<file path="src/rtl/uart_rx_core_pkg.sv">
// Shared definitions for the UART receiver.
//   state_t   : receiver FSM states
//   *_LVL     : serial line levels for start bit, stop bit and idle line
package uart_rx_core_pkg;

  typedef enum logic [2:0] {
    IDLE  = 3'd0,
    START = 3'd1,
    DATA  = 3'd2,
    STOP  = 3'd3,
    BREAK = 3'd4
  } state_t;

  localparam logic START_LVL = 1'b0;
  localparam logic STOP_LVL  = 1'b1;
  localparam logic IDLE_LVL  = 1'b1;

endpackage

</file>
<file path="src/rtl/uart_baud_tick.sv">
// Bit-period counter producing the sample strobe for the UART receiver.
// The counter restarts from 0 on clear and after every strobe, so the first
// strobe after a clear lands half a bit (half=1) or a full bit (half=0) later.
// Ports:
//   clk    in   clock, rising edge
//   reset  in   asynchronous active-high reset
//   clear  in   restart the bit period (asserted on FSM state changes)
//   half   in   1: strobe after CLKS_PER_BIT/2 cycles, 0: after CLKS_PER_BIT
//   tick   out  sample strobe, combinational from the counter
module uart_baud_tick #(
  parameter int CLKS_PER_BIT = 1
) (
  input  logic clk,
  input  logic reset,
  input  logic clear,
  input  logic half,
  output logic tick
);

  localparam int HALF = CLKS_PER_BIT / 2;
  localparam int CW   = $clog2(CLKS_PER_BIT + 1);

  // Terminal counts: the counter reads k-1 on the k-th edge after a restart.
  localparam logic [CW-1:0] FULL_TC = CW'(CLKS_PER_BIT - 1);
  localparam logic [CW-1:0] HALF_TC = CW'((HALF == 0) ? 0 : HALF - 1);

  logic [CW-1:0] cnt;

  assign tick = (cnt == (half ? HALF_TC : FULL_TC));

  always_ff @(posedge clk or posedge reset) begin
    if (reset) begin
      cnt <= '0;
    end else if (clear || tick) begin
      cnt <= '0;
    end else begin
      cnt <= cnt + CW'(1);
    end
  end

endmodule

</file>
<file path="src/rtl/uart_rx_core.sv">
// UART 8N1 receiver: deserialises start / DATA_BITS data (LSB first) / stop
// frames from rx_in into data_out. DATA_BITS must be at least 2.
// Ports:
//   clk        in   clock, rising edge
//   reset      in   asynchronous active-high reset
//   rx_in      in   serial input, synchronous to clk, idle high
//   data_out   out  last correctly framed byte
//   rx_done    out  one-cycle pulse when data_out is updated
//   frame_err  out  one-cycle pulse when the stop bit samples 0
//
// state | meaning
// IDLE  | line idle, waiting for a start level
// START | start seen, re-sample at mid-bit to reject glitches
// DATA  | shifting in data bits, one per bit period
// STOP  | waiting for the stop-bit sample
// BREAK | bad stop bit, wait for the line to return high
module uart_rx_core
  import uart_rx_core_pkg::*;
#(
  parameter int CLKS_PER_BIT = 1,
  parameter int DATA_BITS    = 8
) (
  input  logic                 clk,
  input  logic                 reset,
  input  logic                 rx_in,
  output logic [DATA_BITS-1:0] data_out,
  output logic                 rx_done,
  output logic                 frame_err
);

  localparam int HALF = CLKS_PER_BIT / 2;
  localparam int BW   = $clog2(DATA_BITS + 1);
  localparam logic [BW-1:0] LAST_BIT = BW'(DATA_BITS - 1);

  state_t                 state, state_nx;
  logic [BW-1:0]          bit_cnt;
  logic [DATA_BITS-1:0]   shift;
  logic                   tick;
  logic                   state_chg;
  logic                   done_nx;
  logic                   err_nx;

  assign state_chg = (state_nx != state);

  uart_baud_tick #(
    .CLKS_PER_BIT(CLKS_PER_BIT)
  ) u_baud_tick (
    .clk   (clk),
    .reset (reset),
    .clear (state_chg),
    .half  (state == START),
    .tick  (tick)
  );

  always_comb begin
    state_nx = state;
    done_nx  = 1'b0;
    err_nx   = 1'b0;
    case (state)
      IDLE: begin
        // With no half-bit delay the detect edge already confirms the start.
        if (rx_in == START_LVL) state_nx = (HALF == 0) ? DATA : START;
      end
      START: begin
        if (tick) state_nx = (rx_in == START_LVL) ? DATA : IDLE;
      end
      DATA: begin
        if (tick && (bit_cnt == LAST_BIT)) state_nx = STOP;
      end
      STOP: begin
        if (tick) begin
          if (rx_in == STOP_LVL) begin
            state_nx = IDLE;
            done_nx  = 1'b1;
          end else begin
            state_nx = BREAK;
            err_nx   = 1'b1;
          end
        end
      end
      BREAK: begin
        if (rx_in == IDLE_LVL) state_nx = IDLE;
      end
      default: state_nx = IDLE;
    endcase
  end

  always_ff @(posedge clk or posedge reset) begin
    if (reset) begin
      state     <= IDLE;
      bit_cnt   <= '0;
      shift     <= '0;
      data_out  <= '0;
      rx_done   <= 1'b0;
      frame_err <= 1'b0;
    end else begin
      state     <= state_nx;
      rx_done   <= done_nx;
      frame_err <= err_nx;
      if (done_nx) data_out <= shift;
      if (state_chg) begin
        bit_cnt <= '0;
      end else if ((state == DATA) && tick) begin
        bit_cnt <= bit_cnt + BW'(1);
      end
      // LSB arrives first, so shift right and insert at the top.
      if ((state == DATA) && tick) shift <= {rx_in, shift[DATA_BITS-1:1]};
    end
  end

endmodule

</file>
<file path="config.mk">
export PLATFORM = asap7
export DESIGN_NAME = uart_rx_core
export DESIGN_NICKNAME = d
export VERILOG_FILES = /design/src/rtl/uart_rx_core_pkg.sv /design/src/rtl/uart_baud_tick.sv /design/src/rtl/uart_rx_core.sv
export SDC_FILE = /design/constraint.sdc
export NUM_CORES = 1
export LEC_CHECK = 0
export BUFFER_PORTS_ARGS = -buffer_cell BUFx2_ASAP7_75t_R
export CAP_MARGIN = 0
export CORE_ASPECT_RATIO = 0.8
export CORE_MARGIN = 1
export CORE_UTILIZATION = 61
export CORNER = BC
export DETAILED_ROUTE_END_ITERATION = 8
export PLACE_DENSITY = 0.84
export SYNTH_ARGS = -nofsm -noshare
export SYNTH_HDL_FRONTEND = slang
export SYNTH_SLANG_ARGS = --single-unit
</file>
<file path="constraint.sdc">
# times in ps, capacitances in fF
create_clock -name clk -period 480 [get_ports clk]
set_clock_uncertainty 5 [all_clocks]
set_input_delay 72 -clock clk [delete_from_list [all_inputs] [get_ports clk]]
set_output_delay 72 -clock clk [all_outputs]
set_load 5 [all_outputs]
</file>
==> results_dict.tcl, run 1 <==
set metrics [dict create \
    place_congestion 0.484 \
    cts_tree "built" \
    drt_iter0_markers 26 \
    grt_use_total_pct 5.98 \
    grt_start_max_net_pins 26 \
    critPathKind "reg -> reg" \
    fillers 122 \
    syn_avg_cell_area_um2 0.162 \
    rrSetupSlack_ps 283 \
    synth_area_leaders "DFFASRHQNx1, OA21x2, AND2x2" \
    syn_area_um2 16.3 \
    avgRoutedWirePerCell_um 1.29 \
    io_pins 13 \
    yosysSeqAreaShare_pct 58.1 \
    portBuffers 12 \
    synth_top_area_share_pct 58.1 \
    syn_to_final_growth_pct 16.9 \
    drc 0 \
    cts.htree.levels 1 \
    setup_viol 0 \
    detail-route-antenna-nets 0 \
    grt_overflow 0 \
    initial_utilization_pct 66.0 \
    vias 937 \
    post-route-period-util_pct 41.0 \
    required_ps 498 \
    cp-end-kind "register" \
    root_buffer "BUFx2" \
    cts_setup_buffers 0 \
    dieWidth_um 7.78 \
    drv_slew 0 \
    place_hpwl_um 161 \
    setup.worst_path.end "data_out[4]" \
    crit_arrival_ps 214 \
    rsz0062_at_grt "no" \
    r2r_cells 3 \
    r2r_end "data_out[4]" \
    ir_drop_mv 8.43 \
    start_kind "register" \
    finalHoldViolations 0 \
    vias_per_cell 5.51 \
    post-place-ws_ps 277 \
    antennaDiodeCount 0 \
    syn_inst 101 \
    fin_crit_ps 197 \
    setup_tns_ps 0 \
    max_freq_ghz 5.08 \
    slew_headroom_pct 53.5 \
    cts_sinks 25 \
    finalWorstSetupSlack_ps 283 \
    startpoint "state[1]" \
    cts.clk_slew.worst_paths_ps 30 \
    hold_path_class "reg -> reg" \
    dieArea_um2 51.6 \
    core_region_area_um2 24.7 \
    leakagePower_nw 8.69 \
    yosys.area.top_type "DFFASRHQNx1" \
    yosysWarnings 1 \
    grt_pass1_wl_um 388 \
    numCtsBuffers 3 \
    power_density_nw_per_um2 18000 \
    synth_cell_types 22 \
    clock_latency_ps 36 \
    num_rows 16 \
    max_cap_violations 0 \
    wirelength_um 219 \
    post_cts_resized 0 \
    grt_pass1_vias 888 \
    cts_buffer_depth 2 \
    nNetsFinal 142 \
    status "complete, no violations" \
    drive_above_1_share_pct 33.3 \
    hold_buffers 0 \
    r2r-start "state[1]" \
    placed_cell_area_um2 18.6 \
    drtPass1Iterations 2 \
    mostFrequentLayoutCells "DFFASRHQNx1, TIEHIx1, BUFx2" \
    critical_path_peak_fanout 17 \
    die_y_um 6.63 \
    worst_pin_slew_ps 149 \
    final_area_um2 19.1 \
    synth_seq_cells 25 \
]
-- routing by layer --
metal  track usage [%]  vias to the layer above  wire length (um)
M3                11.8                       44               111
M7                   0                        -                 0
M2                13.5                      523                79
M4                3.04                        6                24
M5                1.13                        0                 3
M6                   0                        0                 0
M1                   -                      364                 -
-- kinds of logic after synthesis --
logic type | after synthesis | synth area share [%]
AO/OA/AOI/OAI | 21 | 13.8
XOR/XNOR | 1 | 0.983
buffers and inverters | 20 | 8.40
flip-flops | 25 | 58.1
other | 1 | 0.268
AND/OR/NAND/NOR | 33 | 18.5
-- cell usage after synthesis --
| cell type | instances |
|---|---|
| NAND2x1 | 10 |
| OR5x1 | 1 |
| DFFASRHQNx1 | 25 |
| AND2x2 | 10 |
| INVx1 | 14 |
| AOI21x1 | 7 |
| OR3x1 | 1 |
| XNOR2x2 | 1 |
| INVx2 | 2 |
| TIEHIx1 | 1 |
| BUFx6f | 2 |
| OAI21x1 | 1 |
| NOR2x1 | 1 |
| INVx4 | 1 |
| AND4x1 | 1 |
| AND3x2 | 2 |
| BUFx12f | 1 |
| OA21x2 | 12 |
| AO21x1 | 1 |
| AND3x1 | 5 |
| NAND2x2 | 1 |
| OR2x2 | 1 |
-- how the worst min path moves through the flow --
stage	from	end	slack [ps]	cells past startpoint
6_report	shift[0]	shift[0]	37	1
5_1_grt	shift[0]	shift[0]	39	1
4_1_cts	shift[0]	shift[0]	37	1
3_5_place_dp	shift[0]	shift[0]	36	1
3_3_place_gp	shift[0]	shift[0]	36	1
2_1_floorplan	shift[0]	shift[0]	35	1
-- critical path: stages (launching register included) --
cell and delay, ps:
DFFASRHQNx1 64, INVx4 13, AND4x1 68, OA21x2 29
-- state kept, by name, indices dropped and copies added (netlist names) --
name / count
data_out: 8
shift: 8
bit_cnt: 4
state: 3
rx_done: 1
frame_err: 1
-- through the flow --
| step | hold WS, ps | power (mW) | util (%) | cells |
|---|---|---|---|---|
| after floorplan | 34.5 | 0.279 | - | 125 |
| after global placement | 35.6 | 0.296 | 75.3 | 166 |
| after detailed placement | 36.3 | 0.299 | 75.3 | 166 |
| after CTS | 37.1 | 0.344 | 77.1 | 170 |
| after global routing | 38.9 | 0.354 | 77.1 | 170 |
| final | 37.4 | 0.343 | 77.1 | 170 |
-- cell type report --
cell class	count	area [um2]	area share, %
tie	25	1.09	5.73
tap	32	0.933	4.89
timing repair buffer	12	0.875	4.59
sequential	25	9.48	49.7
multi-input combinational	55	5.42	28.4
inverter	17	0.816	4.28
clock buffer	4	0.452	2.37
-- power breakdown --
group / total, mW / leakage, nW / internal [mW] / switching [mW]
sequential: 0.148 / 2.90 / 0.121 / 0.0273
combinational: 0.150 / 5.43 / 0.0705 / 0.0792
clock: 0.0451 / 0.359 / 0.0227 / 0.0225
Note: power is estimated with default switching activity, not from simulation.
==> run 2: changes to the inputs <==
--- a/config.mk
+++ b/config.mk
@@ -9,10 +9,10 @@
 export CAP_MARGIN = 0
 export CORE_ASPECT_RATIO = 0.8
 export CORE_MARGIN = 1
-export CORE_UTILIZATION = 61
+export CORE_UTILIZATION = 51
 export CORNER = BC
 export DETAILED_ROUTE_END_ITERATION = 8
-export PLACE_DENSITY = 0.84
+export PLACE_DENSITY = 0.75
 export SYNTH_ARGS = -nofsm -noshare
 export SYNTH_HDL_FRONTEND = slang
 export SYNTH_SLANG_ARGS = --single-unit
==> constraint.sdc (replaced) <==
# times in ps, capacitances in fF
create_clock -name clk -period 175 [get_ports clk]
set_clock_uncertainty 5 [all_clocks]
set_input_delay 26.25 -clock clk [delete_from_list [all_inputs] [get_ports clk]]
set_output_delay 26.25 -clock clk [all_outputs]
set_load 5 [all_outputs]
==> run 2 against run 1 <==
  * Clock power increased by 100%
  * Final area grew 3.1%
  * Via count grew 1.4%
  * Combinational power increased to 2.9 times the previous value
  * Cell count grew 6.5%
  * Sequential power increased to 2.7 times the previous value
  * Non-clock buffer count rose by 7
  * Setup slack lost 270 ps
  * Global-route usage fell by 0.71 points
  * Register-to-register slack worse by 270 ps
==> results_dict.tcl, run 2 (same netlist as run 1, synthesis figures left out) <==
set metrics [dict create \
    wirelength_um 218 \
    post-route-period-util_pct 93.7 \
    mostFrequentLayoutCells "DFFASRHQNx1, TIEHIx1, BUFx2" \
    numCtsBuffers 3 \
    post-place-cells 175 \
    critPathKind "reg -> reg" \
    leakagePower_nw 9.07 \
    grt_use_total_pct 5.27 \
    cts_setup_buffers 0 \
    start_kind "register" \
    drt_iter0_markers 18 \
    finalHoldViolations 0 \
    fin_crit_ps 164 \
    drc 0 \
    num_rows 18 \
    ir_drop_mv 9.48 \
    grt_pass1_vias 931 \
    initial_utilization_pct 53.6 \
    grt_overflow 0 \
    vias_per_cell 5.25 \
    dieWidth_um 8.32 \
    rsz0062_at_grt "no" \
    required_ps 193 \
    worst_pin_slew_ps 77.6 \
    grt_util_m2_pct 11.4 \
    core_region_area_um2 30.4 \
    cts_buffer_depth 2 \
    hold_buffers 1 \
    dieArea_um2 58.7 \
    status "complete, no violations" \
    die_y_um 7.06 \
    syn_to_final_growth_pct 20.6 \
    portBuffers 12 \
    grt_pass1_wl_um 393 \
    grt.busiest_layer "M2" \
    power_density_nw_per_um2 47200 \
    globalRoutem3Util_pct 10.6 \
    grtUsagem4_pct 2.71 \
    grt_start_max_net_pins 18 \
    reg.largest.list "data_out (8), shift (8), bit_cnt (4)" \
    setup_tns_ps 0 \
    cts.clk_slew.worst_paths_ps 28 \
    drv_slew 0 \
    stdcell_count 181 \
    clock_latency_ps 35 \
    max_freq_ghz 6.10 \
    place_congestion 0.468 \
    cp-end-kind "register" \
    drive_above_1_share_pct 36.6 \
    io_pins 13 \
    critical_path_peak_fanout 6 \
    avgRoutedWirePerCell_um 1.20 \
    post_cts_resized 0 \
    cts_tree "built" \
    cts.htree.levels 1 \
    hold_path_class "in -> async" \
    place_hpwl_um 170 \
    root_buffer "BUFx2" \
    setup_viol 0 \
    slew_headroom_pct 75.8 \
    crit_arrival_ps 182 \
    detail-route-antenna-nets 0 \
    cts_sinks 25 \
    nNetsFinal 149 \
    drtPass1Iterations 2 \
    max_cap_violations 0 \
    antennaDiodeCount 0 \
    vias 950 \
]
[run 2: through the flow]
stage | setup WS [ps] | instance area [um2] | utilization, % | power, mW | hold WS [ps]
after detailed placement | 17.2 | 19.2 | 63.2 | 0.844 | 36.2
final | 11.0 | 19.7 | 64.6 | 0.927 | 9.22
after CTS | 12.6 | 19.6 | 64.4 | 0.932 | 0.679
after floorplan | 17.5 | 17.4 | - | 0.766 | 26.1
after global routing | 6.43 | 19.7 | 64.6 | 0.959 | 9.28
after global placement | 18.8 | 19.2 | 63.2 | 0.837 | 35.8
[run 2: worst max-delay path, cell delays in order, from the launching register on]
cell         delay [ps]
DFFASRHQNx1          60
INVx2                13
OR5x1                41
OR2x2                24
NOR2x1                8
[run 2: worst paths after layout]
kind                                from     endpoint  slack [ps]  cells after the start
worst max register to register  state[2]     state[0]          11                      4
worst min-delay path               reset     state[2]           9                      3
min in group clk                   rx_in     shift[7]          14                      3
max in group asynchronous          reset  data_out[1]         102                      4
worst min register to register  shift[0]     shift[0]          37                      1
worst max-delay path            state[2]     state[0]          11                      4
[run 2: final cells by class]
| type | instances | area, um2 |
|---|---|---|
| timing repair buffer | 19 | 1.52 |
| inverter | 17 | 0.816 |
| sequential | 25 | 9.48 |
| tap | 36 | 1.05 |
| fill | 143 | 10.8 |
| multi-input combinational | 55 | 5.42 |
| clock buffer | 4 | 0.292 |
| tie | 25 | 1.09 |
[run 2: metal layers]
| layer | up-vias | share of wire [%] | wire (um) |
|---|---|---|---|
| M7 | - | 0 | 0 |
| M6 | 0 | 0 | 0 |
| M5 | 0 | 2.3 | 5 |
| M4 | 6 | 10 | 22 |
| M3 | 44 | 50 | 109 |
| M2 | 522 | 37 | 81 |
| M1 | 378 | - | - |
[run 2: where the power goes]
part           total (mW)  internal, mW  switching (mW)
logic               0.433         0.214           0.220
registers           0.404         0.331          0.0734
clock network      0.0901        0.0307          0.0594
==> run 3: changes to the inputs <==
--- a/config.mk
+++ b/config.mk
@@ -7,8 +7,7 @@
 export LEC_CHECK = 0
 export BUFFER_PORTS_ARGS = -buffer_cell BUFx2_ASAP7_75t_R
 export CAP_MARGIN = 0
-export CORE_ASPECT_RATIO = 0.8
-export CORE_MARGIN = 1
+export CORE_ASPECT_RATIO = 0.75
 export CORE_UTILIZATION = 51
 export CORNER = BC
 export DETAILED_ROUTE_END_ITERATION = 8
==> run 3 against run 2 <==
  * Wire length down 1.4%
  * Flip-flop and latch count is the same
  * Core utilization rose by 1.3 points
  * Critical path type unchanged
==> results_dict.tcl, run 3 (same netlist as run 1, synthesis figures left out) <==
set metrics [dict create \
    status "complete, no violations" \
    numCtsBuffers 3 \
    mostFrequentLayoutCells "DFFASRHQNx1, TIEHIx1, BUFx2" \
    p_int_mw 0.600 \
    finalHoldViolations 0 \
    dieArea_um2 58.8 \
    post-route-period-util_pct 93.6 \
    setup_viol 0 \
    clock_latency_ps 37 \
    syn_to_final_growth_pct 20.2 \
    setup.worst_path.end "bit_cnt[2]" \
    cts_setup_buffers 0 \
    detail-route-antenna-nets 0 \
    r2r_end "bit_cnt[2]" \
    setup_tns_ps 0 \
    fin_crit_ps 164 \
    grt_overflow 0 \
    rrSetupSlack_ps 11 \
    startpoint "state[2]" \
    vias_per_cell 5.33 \
    fillers 161 \
    grt_start_max_net_pins 26 \
    critical_path_peak_fanout 6 \
    cts_buffer_depth 2 \
    seq_power_share_pct 42.2 \
    vias 944 \
    final_core_util_pct 65.9 \
    leakagePower_nw 9.15 \
    num_rows 17 \
    avgRoutedWirePerCell_um 1.21 \
    reg.largest.list "data_out (8), shift (8), bit_cnt (4)" \
    p_comb_share_pct 44.7 \
    critPathKind "reg -> reg" \
    initial_utilization_pct 54.9 \
    cts_sinks 25 \
    start_kind "register" \
    place_congestion 0.483 \
    grt_pass1_wl_um 375 \
    power_density_nw_per_um2 48700 \
    p_clk_share_pct 13.1 \
    root_buffer "BUFx2" \
    drv_slew 0 \
    rsz0062_at_grt "no" \
    max_freq_ghz 6.10 \
    netSwitchingPower_mw 0.355 \
    cts.htree.levels 1 \
    cts_tree "built" \
    power.total_mw 0.955 \
    dieWidth_um 8.53 \
    crit_arrival_ps 184 \
    grt_use_total_pct 4.98 \
    core_region_area_um2 29.7 \
    max_cap_violations 0 \
    cp-end-kind "register" \
    slew_headroom_pct 82.1 \
    ir_drop_mv 12.2 \
    post_cts_resized 0 \
    cts.clk_slew.worst_paths_ps 29 \
    r2r-start "state[2]" \
    io_pins 13 \
    r2r_cells 4 \
    die_y_um 6.90 \
    place_hpwl_um 170 \
    nNetsFinal 147 \
    wirelength_um 215 \
    drive_above_1_share_pct 35.7 \
    drtPass1Iterations 2 \
    portBuffers 12 \
    switching_share_pct 37.2 \
    worst_pin_slew_ps 57.2 \
    antennaDiodeCount 0 \
    drt_iter0_markers 4 \
    drc 0 \
    grt_pass1_vias 867 \
    hold_path_class "in -> async" \
    required_ps 195 \
]
run 3: cell types whose count changed in the layout (fill, tap and decap cells not counted):
cell / change
BUFx3: -1
BUFx12: +1
BUFx2: -2
run 3: how the worst min path moves through the flow:
stage / to / slack, ps / startpoint / cells past startpoint
after floorplan: shift[7] / 26 / rx_in / 1
after global placement: shift[0] / 36 / shift[0] / 1
final: rx_done / 0.3 / reset / 3
after CTS: state[1] / 2 / reset / 3
after global routing: data_out[7] / 2 / reset / 3
after detailed placement: shift[0] / 36 / shift[0] / 1
run 3: final cells by class:
type / instances / area (um2) / area share, %
Clock buffer: 4 / 0.452 / 2.30
Inverter: 17 / 0.816 / 4.16
Multi-Input combinational cell: 55 / 5.42 / 27.7
Sequential cell: 25 / 9.48 / 48.3
Tap cell: 34 / 0.991 / 5.06
Tie cell: 25 / 1.09 / 5.58
Timing Repair Buffer: 17 / 1.36 / 6.91
run 3: per-stage QoR:
stage	cells	hold WS, ps	instance area (um2)	worst slack (ps)
after floorplan	125	26.1	17.4	17.5
after global placement	172	35.7	19.1	18.7
after detailed placement	172	36.3	19.1	16.1
after CTS	177	1.92	19.6	12.2
after global routing	177	1.85	19.6	8.34
final	177	0.278	19.6	11.2
run 3: routing by layer:
metal | routed length, um | global-route usage (%) | part of all wire (%) | vias to the layer above
M1 | - | - | - | 374
M2 | 81 | 11.3 | 38 | 519
M3 | 101 | 8.92 | 47 | 43
M4 | 26 | 3.01 | 12 | 8
M5 | 6 | 1.60 | 2.8 | 0
M6 | 0 | 0 | 0 | 0
M7 | 0 | 0 | 0 | -
run 3: timing repair:
item                                    in CTS  in global routing
endpoints found under the setup margin       0                  0
hold buffers                                 1                  0
endpoints found under the hold margin        1                  0
run 3: power by group through the flow:
stage	clock [mW]	sequential, mW	combinational [mW]
global placement	0	0.408	0.422
finish	0.125	0.403	0.427
floorplan	0	0.402	0.364
detailed placement	0	0.410	0.428
CTS	0.127	0.403	0.430
global route	0.131	0.408	0.446
run 3: critical path, stage by stage, from the launching register on:
cell and delay [ps]:
DFFASRHQNx1 60, INVx2 13, OR5x1 42, NAND2x1 11, AND3x2 21
